File: config.mk
export PLATFORM = asap7
export DESIGN_NAME = up_counter_mod_flat
export DESIGN_NICKNAME = d
export VERILOG_FILES = /design/src/rtl/up_counter_mod_pkg.sv /design/src/rtl/up_counter_mod_if.sv /design/src/rtl/up_counter_mod.sv /design/src/flat_wrapper.sv
export SDC_FILE = /design/constraint.sdc
export NUM_CORES = 1
export LEC_CHECK = 0
export ABC_AREA = 1
export BUFFER_PORTS_ARGS = -buffer_cell BUFx2_ASAP7_75t_R
export CORE_AREA = 1 1 5.1 5.3
export CORNER = TC
export DETAILED_ROUTE_END_ITERATION = 6
export DIE_AREA = 0 0 6.1 6.3
export PLACE_DENSITY = 0.54
export SYNTH_ARGS = -nofsm -noshare
export SYNTH_HDL_FRONTEND = slang
export SYNTH_SLANG_ARGS = --single-unit
File: constraint.sdc
# times in ps, capacitances in fF
create_clock -name clock -period 350 [get_ports clock]
set_clock_uncertainty 15 [all_clocks]
set_input_delay 17.5 -clock clock [delete_from_list [all_inputs] [get_ports clock]]
set_output_delay 17.5 -clock clock [all_outputs]
set_load 1 [all_outputs]
File: src/rtl/up_counter_mod_pkg.sv
`default_nettype none
// ============================================================================
// Module   : up_counter_pkg
// Purpose  : Shared FSM state encoding and default-terminal helper for the
//            modulo up-counter.
// Revision : 1.0  initial release
// ============================================================================
package up_counter_pkg;

    // One bit is enough: the counter is either counting or parked at MAX.
    localparam logic [0:0] ST_RUN  = 1'b0;
    localparam logic [0:0] ST_DONE = 1'b1;

    // Default terminal value for an n-bit counter: the full binary range.
    function automatic int default_max(input int n);
        return (1 << n) - 1;
    endfunction

endpackage : up_counter_pkg
`default_nettype wire

File: src/rtl/up_counter_mod_if.sv
`default_nettype none
// ============================================================================
// Module   : up_counter_mod_if
// Purpose  : Control/status bundle between a counter user (master) and the
//            modulo up-counter (slave). Clock and reset travel separately.
// Revision : 1.0  initial release
// ============================================================================
interface up_counter_mod_if #(
    parameter int N = 3
);

    logic         enable;
    logic         load;
    logic [N-1:0] load_value;
    logic         clear;
    logic [N-1:0] count;
    logic         terminal;
    logic         wrap_pulse;
    logic         done;
    logic         overflow;

    modport master (
        output enable,
        output load,
        output load_value,
        output clear,
        input  count,
        input  terminal,
        input  wrap_pulse,
        input  done,
        input  overflow
    );

    modport slave (
        input  enable,
        input  load,
        input  load_value,
        input  clear,
        output count,
        output terminal,
        output wrap_pulse,
        output done,
        output overflow
    );

endinterface : up_counter_mod_if
`default_nettype wire

File: src/rtl/up_counter_mod.sv
`default_nettype none
// ============================================================================
// Module   : up_counter_mod
// Purpose  : Modulo up-counter (0..MAX) with synchronous clear/load/enable,
//            terminal decode, registered wrap pulse, optional one-shot stop
//            and sticky load-overflow flag.
// Revision : 1.0  initial release
// ============================================================================
module up_counter_mod
    import up_counter_pkg::*;
#(
    parameter int N        = 3,
    parameter int MAX      = default_max(N),
    parameter int ONE_SHOT = 0
) (
    input  wire logic        clock,
    input  wire logic        reset,
    up_counter_mod_if.slave  bus
);

    // Terminal value held at the counter's own width so every compare stays N bits.
    localparam logic [N-1:0] MAX_VAL = N'(MAX);

    logic [0:0]   r_state;
    logic [N-1:0] r_count;
    logic         r_wrap;
    logic         r_ovf;

    logic [0:0]   w_state_next;
    logic [N-1:0] w_count_next;
    logic         w_wrap_next;
    logic         w_ovf_next;

    // State register: reset dominates everything and acts without a clock edge.
    always_ff @(posedge clock or posedge reset) begin
        if (reset) begin
            r_state <= ST_RUN;
            r_count <= '0;
            r_wrap  <= 1'b0;
            r_ovf   <= 1'b0;
        end else begin
            r_state <= w_state_next;
            r_count <= w_count_next;
            r_wrap  <= w_wrap_next;
            r_ovf   <= w_ovf_next;
        end
    end

    // Next-state logic: clear beats load beats enable; otherwise hold.
    always_comb begin
        w_state_next = r_state;
        w_count_next = r_count;
        w_wrap_next  = 1'b0;
        w_ovf_next   = r_ovf;
        if (bus.clear) begin
            w_state_next = ST_RUN;
            w_count_next = '0;
            w_ovf_next   = 1'b0;
        end else if (bus.load) begin
            if (bus.load_value > MAX_VAL) begin
                // Out-of-range loads clamp to MAX; a one-shot is then already finished.
                w_count_next = MAX_VAL;
                w_ovf_next   = 1'b1;
                w_state_next = (ONE_SHOT != 0) ? ST_DONE : ST_RUN;
            end else begin
                w_count_next = bus.load_value;
                w_state_next = ST_RUN;
            end
        end else if (bus.enable && (r_state == ST_RUN)) begin
            if (r_count == MAX_VAL) begin
                if (ONE_SHOT != 0) begin
                    w_state_next = ST_DONE;
                end else begin
                    w_count_next = '0;
                    w_wrap_next  = 1'b1;
                end
            end else begin
                w_count_next = r_count + 1'b1;
            end
        end
    end

    // Outputs: all flags come straight from registers; terminal is a pure decode of count.
    always_comb begin
        bus.count      = r_count;
        bus.terminal   = (r_count == MAX_VAL);
        bus.wrap_pulse = r_wrap;
        bus.done       = (r_state == ST_DONE);
        bus.overflow   = r_ovf;
    end

endmodule : up_counter_mod
`default_nettype wire

File: src/flat_wrapper.sv
// flat-port wrapper written by rule: the top's interface ports become plain ports
module up_counter_mod_flat import up_counter_pkg::*;
#(
    parameter int N        = 3,
    parameter int MAX      = default_max(N),
    parameter int ONE_SHOT = 0
)
  (clock, reset, bus_enable, bus_load, bus_load_value, bus_clear, bus_count, bus_terminal, bus_wrap_pulse, bus_done, bus_overflow);
  up_counter_mod_if #(.N(N)) bus_i ();
  input  wire logic clock;
  input  wire logic reset;
  input wire logic [$bits(bus_i.enable)-1:0] bus_enable;
  input wire logic [$bits(bus_i.load)-1:0] bus_load;
  input wire logic [$bits(bus_i.load_value)-1:0] bus_load_value;
  input wire logic [$bits(bus_i.clear)-1:0] bus_clear;
  output wire logic [$bits(bus_i.count)-1:0] bus_count;
  output wire logic [$bits(bus_i.terminal)-1:0] bus_terminal;
  output wire logic [$bits(bus_i.wrap_pulse)-1:0] bus_wrap_pulse;
  output wire logic [$bits(bus_i.done)-1:0] bus_done;
  output wire logic [$bits(bus_i.overflow)-1:0] bus_overflow;
  assign bus_i.enable = bus_enable;
  assign bus_i.load = bus_load;
  assign bus_i.load_value = bus_load_value;
  assign bus_i.clear = bus_clear;
  assign bus_count = bus_i.count;
  assign bus_terminal = bus_i.terminal;
  assign bus_wrap_pulse = bus_i.wrap_pulse;
  assign bus_done = bus_i.done;
  assign bus_overflow = bus_i.overflow;
  up_counter_mod #(.N(N), .MAX(MAX), .ONE_SHOT(ONE_SHOT)) u_core (.clock(clock), .reset(reset), .bus(bus_i));
endmodule
==> impl_metrics.py, run 1 <==
metrics = {
    "placement": {
        "place_congestion": 0.457,
        "dp_hpwl_um": 72.5,
        "io_buffers": 12,
    },
    "synth": {
        "yosysMostFrequentCell": "INVx1",
        "synth-adder-area-share_pct": 0,
        "synth_xor_area_share_pct": 0,
        "ys_dominant_reg_cell": "DFFASRHQNx1",
        "avgSynthCellArea_um2": 0.117,
        "synth_comb_area_leader": "simple AND/OR/NAND/NOR gates",
        "synth_area_um2": 4.68,
        "synth_cell_types": 15,
        "synthTopCellsByCount": "8 x INVx1, 5 x AOI21x1, 5 x NAND2x1",
        "yosys-top-cells-area": "DFFASRHQNx1 32%, AOI21x1 12%, OAI21x1 10%, NAND2x1 9.3%, INVx1 7.5%",
        "yosysWarnings": 1,
        "ys_ff_latch": 4,
        "synth-compound-area-share_pct": 24.6,
        "synthCells": 40,
        "yosys.area_share.simple_pct": 25.9,
        "yosysTopAreaCellShare_pct": 32.4,
        "yosysSeqAreaShare_pct": 32.4,
        "yosysTopAreaCell": "DFFASRHQNx1",
        "async_reset_ff_share_pct": 100,
    },
    "power": {
        "intPower_w": 0.0000239,
        "cellPowerDensity_mw_per_mm2": 5310,
        "pwr-share-comb_pct": 31.3,
        "switching_share_pct": 35.4,
        "leakage_nw": 4.57,
        "peakVddDrop_v": 0.00137,
        "power_w": 0.0000370,
        "power_switching_w": 0.0000131,
        "pwr-share-seq_pct": 31.9,
        "clkPwrFrac_pct": 36.9,
    },
    "worst_hold_path": {
        "worstHoldStart": "bus_load",
        "hold_class": "in2reg",
        "whs_endpoint": "u_core.bus.count[2]",
        "min_delay_path_depth": 3,
    },
    "clock_tree": {
        "cts_tree": "built",
        "clockRootBuffer": "BUFx2",
        "cts-resized-gates": 0,
        "cts.clk_slew.worst_paths_ps": 10,
        "cts_max_path_buffers": 2,
        "htreeDepth": 1,
        "insertion_delay_ps": 34,
        "postCtsSetupRepairBufs": 0,
        "numCtsBuffers": 3,
        "cts.sinks": 4,
    },
    "drt": {
        "ant_nets": 0,
        "route.detailed.drc": 0,
        "drt-total-wl_um": 79,
        "detail_route.wl_per_cell_um": 0.868,
        "vias": 377,
        "drt-initial-drc-count": 0,
        "vias_per_cell": 4.14,
        "dr.pass1.iters": 1,
    },
    "worst_setup_path": {
        "worstPathRequired_ps": 318,
        "crit_type": "reg2out",
        "cpMaxStageDelayCell": "DFFASRHQNx1",
        "max_stage_delay_ps": 76,
        "critPathLaunchType": "register",
        "crit_family": "flip-flops",
        "setup.worst_path.end_class": "output port",
        "crit_path_start": "u_core.bus.count[0]",
        "worstPathArrival_ps": 182,
        "worst-r2r-cell-count": 4,
        "crit_chain": "NOR2x2, NAND2x2, INVx3, BUFx2",
        "timing.rr.end": "u_core.bus.wrap_pulse",
        "crit_fanout": 4,
        "r2r_slack_ps": 166,
        "cp_num_buf_inv": 2,
        "r2r_start": "u_core.bus.count[0]",
    },
    "sta": {
        "finalSetupTns_ps": 0,
        "slew_headroom_pct": 81.9,
        "hold_violations": 0,
        "setup-violations-final": 0,
        "tightestPinTransition_ps": 57.9,
        "post-route-period-util_pct": 61.4,
        "fin_crit_ps": 215,
        "max_freq_ghz": 4.65,
        "slew_violations": 0,
        "rsz0062_at_grt": "no",
    },
    "floorplan": {
        "rows": 15,
        "die_x_um": 6.10,
        "die_area_um2": 38.4,
        "core_um2": 16.4,
        "io_pins": 15,
        "dieHeight_um": 6.30,
        "start_util_pct": 28.5,
    },
    "grt": {
        "grt_pass1_wl_um": 136,
        "groute.usage.overall_pct": 2.93,
        "grt_remaining_overflow": 0,
        "first_global_vias": 382,
        "grt_max_degree": 6,
    },
    "layout": {
        "finalNetCount": 71,
        "layout-drive-gt1-share_pct": 45.9,
        "num_antenna_cells": 0,
        "area_delta_synth_final_pct": 48.9,
    },
    "outcome": {
        "outcome": "finished clean",
    },
    "flow_run": {
        "cap_viol_max_count": 0,
    },
}
cells in the final DEF (no fill, tap or decap):
| master | netlist | routed |
|---|---|---|
| NOR2x1 | 1 | 1 |
| NOR2x2 | 2 | 2 |
| NAND2x2 | 1 | 1 |
| AND3x2 | 1 | 1 |
| BUFx2 | 2 | 19 |
| OA21x2 | 1 | 1 |
| TIELOx1 | 1 | 2 |
| NAND2x1 | 5 | 5 |
| AND2x4 | 1 | 1 |
| INVx1 | 8 | 8 |
| OAI21x1 | 4 | 4 |
| AOI21x1 | 5 | 5 |
| INVx3 | 3 | 3 |
| TIEHIx1 | 1 | 4 |
| DFFASRHQNx1 | 4 | 4 |
logic make-up (layout without fill, tap and decap cells):
| group | Yosys count | after routing |
|---|---|---|
| buffers and inverters | 13 | 30 |
| AOI/OAI and AO/OA | 10 | 10 |
| other | 2 | 6 |
| and+or+nand+nor | 11 | 11 |
| DFF | 4 | 4 |
power by group through the flow:
stage | clock network (W) | registers, W | logic (W)
floorplan | 0 | 0.0000118 | 0.00000768
global placement | 0 | 0.0000119 | 0.0000110
detailed placement | 0 | 0.0000120 | 0.0000109
CTS | 0.0000138 | 0.0000118 | 0.0000117
global route | 0.0000147 | 0.0000119 | 0.0000123
finish | 0.0000136 | 0.0000118 | 0.0000116
worst reg2reg max path, stage by stage (launching register included):
cell and delay (ps):
DFFASRHQNx1 78, NOR2x2 23, NAND2x2 15, INVx3 9, AND3x2 26
area by class of cell:
class | instances | area (um^2)
flip-flops and latches | 4 | 1.52
clock buffers | 3 | 0.219
fillers | 98 | 9.43
inverters | 11 | 0.569
well taps | 30 | 0.875
tie cells | 6 | 0.262
repair buffers | 16 | 1.17
multi-input cells | 21 | 2.36
routing by layer:
metal	GRT usage (%)	wire [um]
M7	0	0
M6	0	0
M3	4.80	34
M4	2.52	11
M2	4.93	25
M5	2.50	8
state kept, by name (all words and copies together), names as in the netlist:
name and cells:
u_core.bus.wrap_pulse 1, u_core.bus.count 3
how the worst max path moves through the flow:
| stage | cells past startpoint | endpoint | slack [ps] |
|---|---|---|---|
| floorplan | 4 | u_core.bus.wrap_pulse | 171 |
| global placement | 4 | u_core.bus.count[2] | 168 |
| detailed placement | 4 | u_core.bus.count[2] | 167 |
| CTS | 4 | bus_terminal | 134 |
| global route | 4 | bus_terminal | 128 |
| finish | 4 | bus_terminal | 135 |
what timing repair did:
item,in CTS,in global routing
endpoints found under the setup margin,0,0
hold buffers,4,0
hold endpoints to repair,6,0
metrics by stage:
step	hold slack, ps	cell area, um^2	cells	util, %	setup WS (ps)
3_5_place_dp	9.37	6.46	84	39.4	167
4_1_cts	1.32	6.97	91	42.5	134
3_3_place_gp	9.70	6.46	84	39.4	168
5_1_grt	1.04	6.97	91	42.5	128
2_1_floorplan	-10.0	4.86	44	-	171
6_report	1.80	6.97	91	42.5	135
(Power assumes the default switching activity.)
==> inputs of run 2 (changes only) <==
- PLACE_DENSITY: 0.54 -> 0.56
- clock period: 350 -> 190 ps (I/O delays scaled with it)
==> run 2 against run 1 <==
Compared with the run above: the flow now finishes with violations (hold timing, setup timing); routed wire length rose by 11%; first-iteration DRC count is the same; sequential share of layout area decreased by 2.5 points; register-to-register slack got worse by 160 ps; critical path depth is the same; critical endpoint unchanged; sequential power up 80%; global-route usage grew 0.48 points.
==> impl_metrics.py, run 2 (synthesized netlist as in run 1, its figures left out) <==
metrics = {
    "power": {
        "cellPowerDensity_mw_per_mm2": 9310,
        "pwr-share-seq_pct": 29.0,
        "leakage_nw": 5.99,
        "switching_share_pct": 34.3,
        "pwr-share-comb_pct": 37.0,
        "intPower_w": 0.0000480,
        "peakVddDrop_v": 0.00249,
        "clkPwrFrac_pct": 33.9,
        "power_w": 0.0000731,
        "power_switching_w": 0.0000251,
    },
    "drt": {
        "route.detailed.drc": 0,
        "detail_route.wl_per_cell_um": 0.871,
        "vias": 388,
        "dr.pass1.iters": 1,
        "drt-initial-drc-count": 0,
        "ant_nets": 0,
        "vias_per_cell": 3.84,
        "drt-total-wl_um": 88,
    },
    "grt": {
        "grt_pass1_wl_um": 161,
        "grt_max_degree": 6,
        "grt_remaining_overflow": 0,
        "first_global_vias": 408,
        "groute.usage.overall_pct": 3.41,
    },
    "worst_setup_path": {
        "crit_type": "reg2out",
        "max_stage_delay_ps": 70,
        "worstPathRequired_ps": 166,
        "r2r_slack_ps": 5,
        "worstPathArrival_ps": 167,
        "crit_chain": "NOR2x2, NAND2x2, INVx3, BUFx6f",
        "critPathLaunchType": "register",
        "setup.worst_path.end_class": "output port",
        "crit_fanout": 3,
        "cpMaxStageDelayCell": "DFFASRHQNx1",
    },
    "sta": {
        "post-route-period-util_pct": 101,
        "rsz0062_at_grt": "yes",
        "hold_violations": 4,
        "fin_crit_ps": 191,
        "whs_ps": -0.470,
        "setup-violations-final": 1,
        "setup_slack_ps": -1.06,
        "slew_violations": 0,
        "max_freq_ghz": 5.23,
        "slew_headroom_pct": 85.5,
        "tightestPinTransition_ps": 46.4,
    },
    "clock_tree": {
        "insertion_delay_ps": 34,
        "cts.clk_slew.worst_paths_ps": 9,
        "htreeDepth": 1,
        "cts.sinks": 4,
        "numCtsBuffers": 3,
        "cts_tree": "built",
        "cts_max_path_buffers": 2,
        "clockRootBuffer": "BUFx2",
    },
    "floorplan": {
        "dieHeight_um": 6.30,
        "io_pins": 15,
        "core_um2": 16.4,
        "rows": 15,
        "die_area_um2": 38.4,
        "die_x_um": 6.10,
        "start_util_pct": 28.5,
    },
    "layout": {
        "layout_common_cells": "23 x BUFx2, 7 x INVx1, 5 x AOI21x1, 5 x NAND2x1, 5 x BUFx3",
        "fin_cells": 101,
        "layout-drive-gt1-share_pct": 54.9,
        "finalNetCount": 81,
        "num_antenna_cells": 0,
        "layout_commonest_cell": "BUFx2",
        "fillers": 96,
        "area_delta_synth_final_pct": 67.9,
        "largest_reg_flops": 3,
    },
    "outcome": {
        "outcome": "complete, but fails checks",
        "violations": "hold timing, setup timing",
    },
    "placement": {
        "dp.cells": 84,
        "dp_hpwl_um": 75.7,
        "io_buffers": 12,
        "place_congestion": 0.458,
    },
    "worst_hold_path": {
        "hold_class": "in2async",
    },
    "flow_run": {
        "cap_viol_max_count": 0,
    },
}
run 2: metrics by stage:
stage / cell area [um^2] / hold slack, ps / worst slack (ps) / util, % / TNS [ps]
finish: 7.86 / -0.470 / -1.06 / 47.9 / -1.06
floorplan: 4.86 / -18.0 / 11.0 / - / 0
global route: 7.86 / 1.62 / -8.21 / 47.9 / -9.66
detailed placement: 6.46 / 1.58 / 3.74 / 39.4 / 0
CTS: 7.77 / 0.223 / -5.49 / 47.4 / -5.49
global placement: 6.46 / 1.80 / 9.43 / 39.4 / 0
run 2: path summary, 6_finish.rpt:
kind,startpoint,endpoint,cells past startpoint
worst min register to register,u_core.bus.count[2],u_core.bus.count[2],3
worst max register to register,u_core.bus.count[1],u_core.bus.count[2],5
min in group clock,bus_load_value[1],u_core.bus.count[1],5
worst min-delay path,reset,u_core.bus.count[0],4
max in group asynchronous,reset,u_core.bus.count[2],4
worst max-delay path,u_core.bus.count[1],bus_terminal,4
run 2: timing repair:
action | 4_1_cts | 5_1_grt
gates resized for setup | 3 | 0
endpoints found under the setup margin | 1 | 3
pin swaps | 2 | 2
hold buffers | 9 | 0
endpoints found under the hold margin | 8 | 0
setup buffers | 4 | 1
run 2: cell type report:
cell class	count	area [um^2]	area share [%]
tie cells	6	0.262	3.34
repair buffers	26	2.04	26.0
clock buffers	3	0.219	2.78
well taps	30	0.875	11.1
inverters	11	0.583	7.42
flip-flops and latches	4	1.52	19.3
multi-input cells	21	2.36	30.1
run 2: power groups by stage:
stage / clock network, W / registers, W / logic [W]
floorplan: 0 / 0.0000218 / 0.0000141
detailed placement: 0 / 0.0000221 / 0.0000202
global route: 0.0000266 / 0.0000214 / 0.0000289
global placement: 0 / 0.0000220 / 0.0000203
finish: 0.0000248 / 0.0000212 / 0.0000271
CTS: 0.0000250 / 0.0000213 / 0.0000266
run 2: layer usage:
metal  track usage (%)  routed length (um)  vias to the layer above
M7                   0                   0                        -
M6                   0                   0                        0
M5                1.85                   6                        0
M4                3.21                  13                       10
M3                5.94                  38                       27
M2                6.06                  29                      179
M1                   -                   -                      172
run 2: critical path: cells and delay by family, from the launching register on:
family | cells | cell delay [ps]
buffers and inverters | 2 | 25
DFF | 1 | 70
and+or+nand+nor | 2 | 37
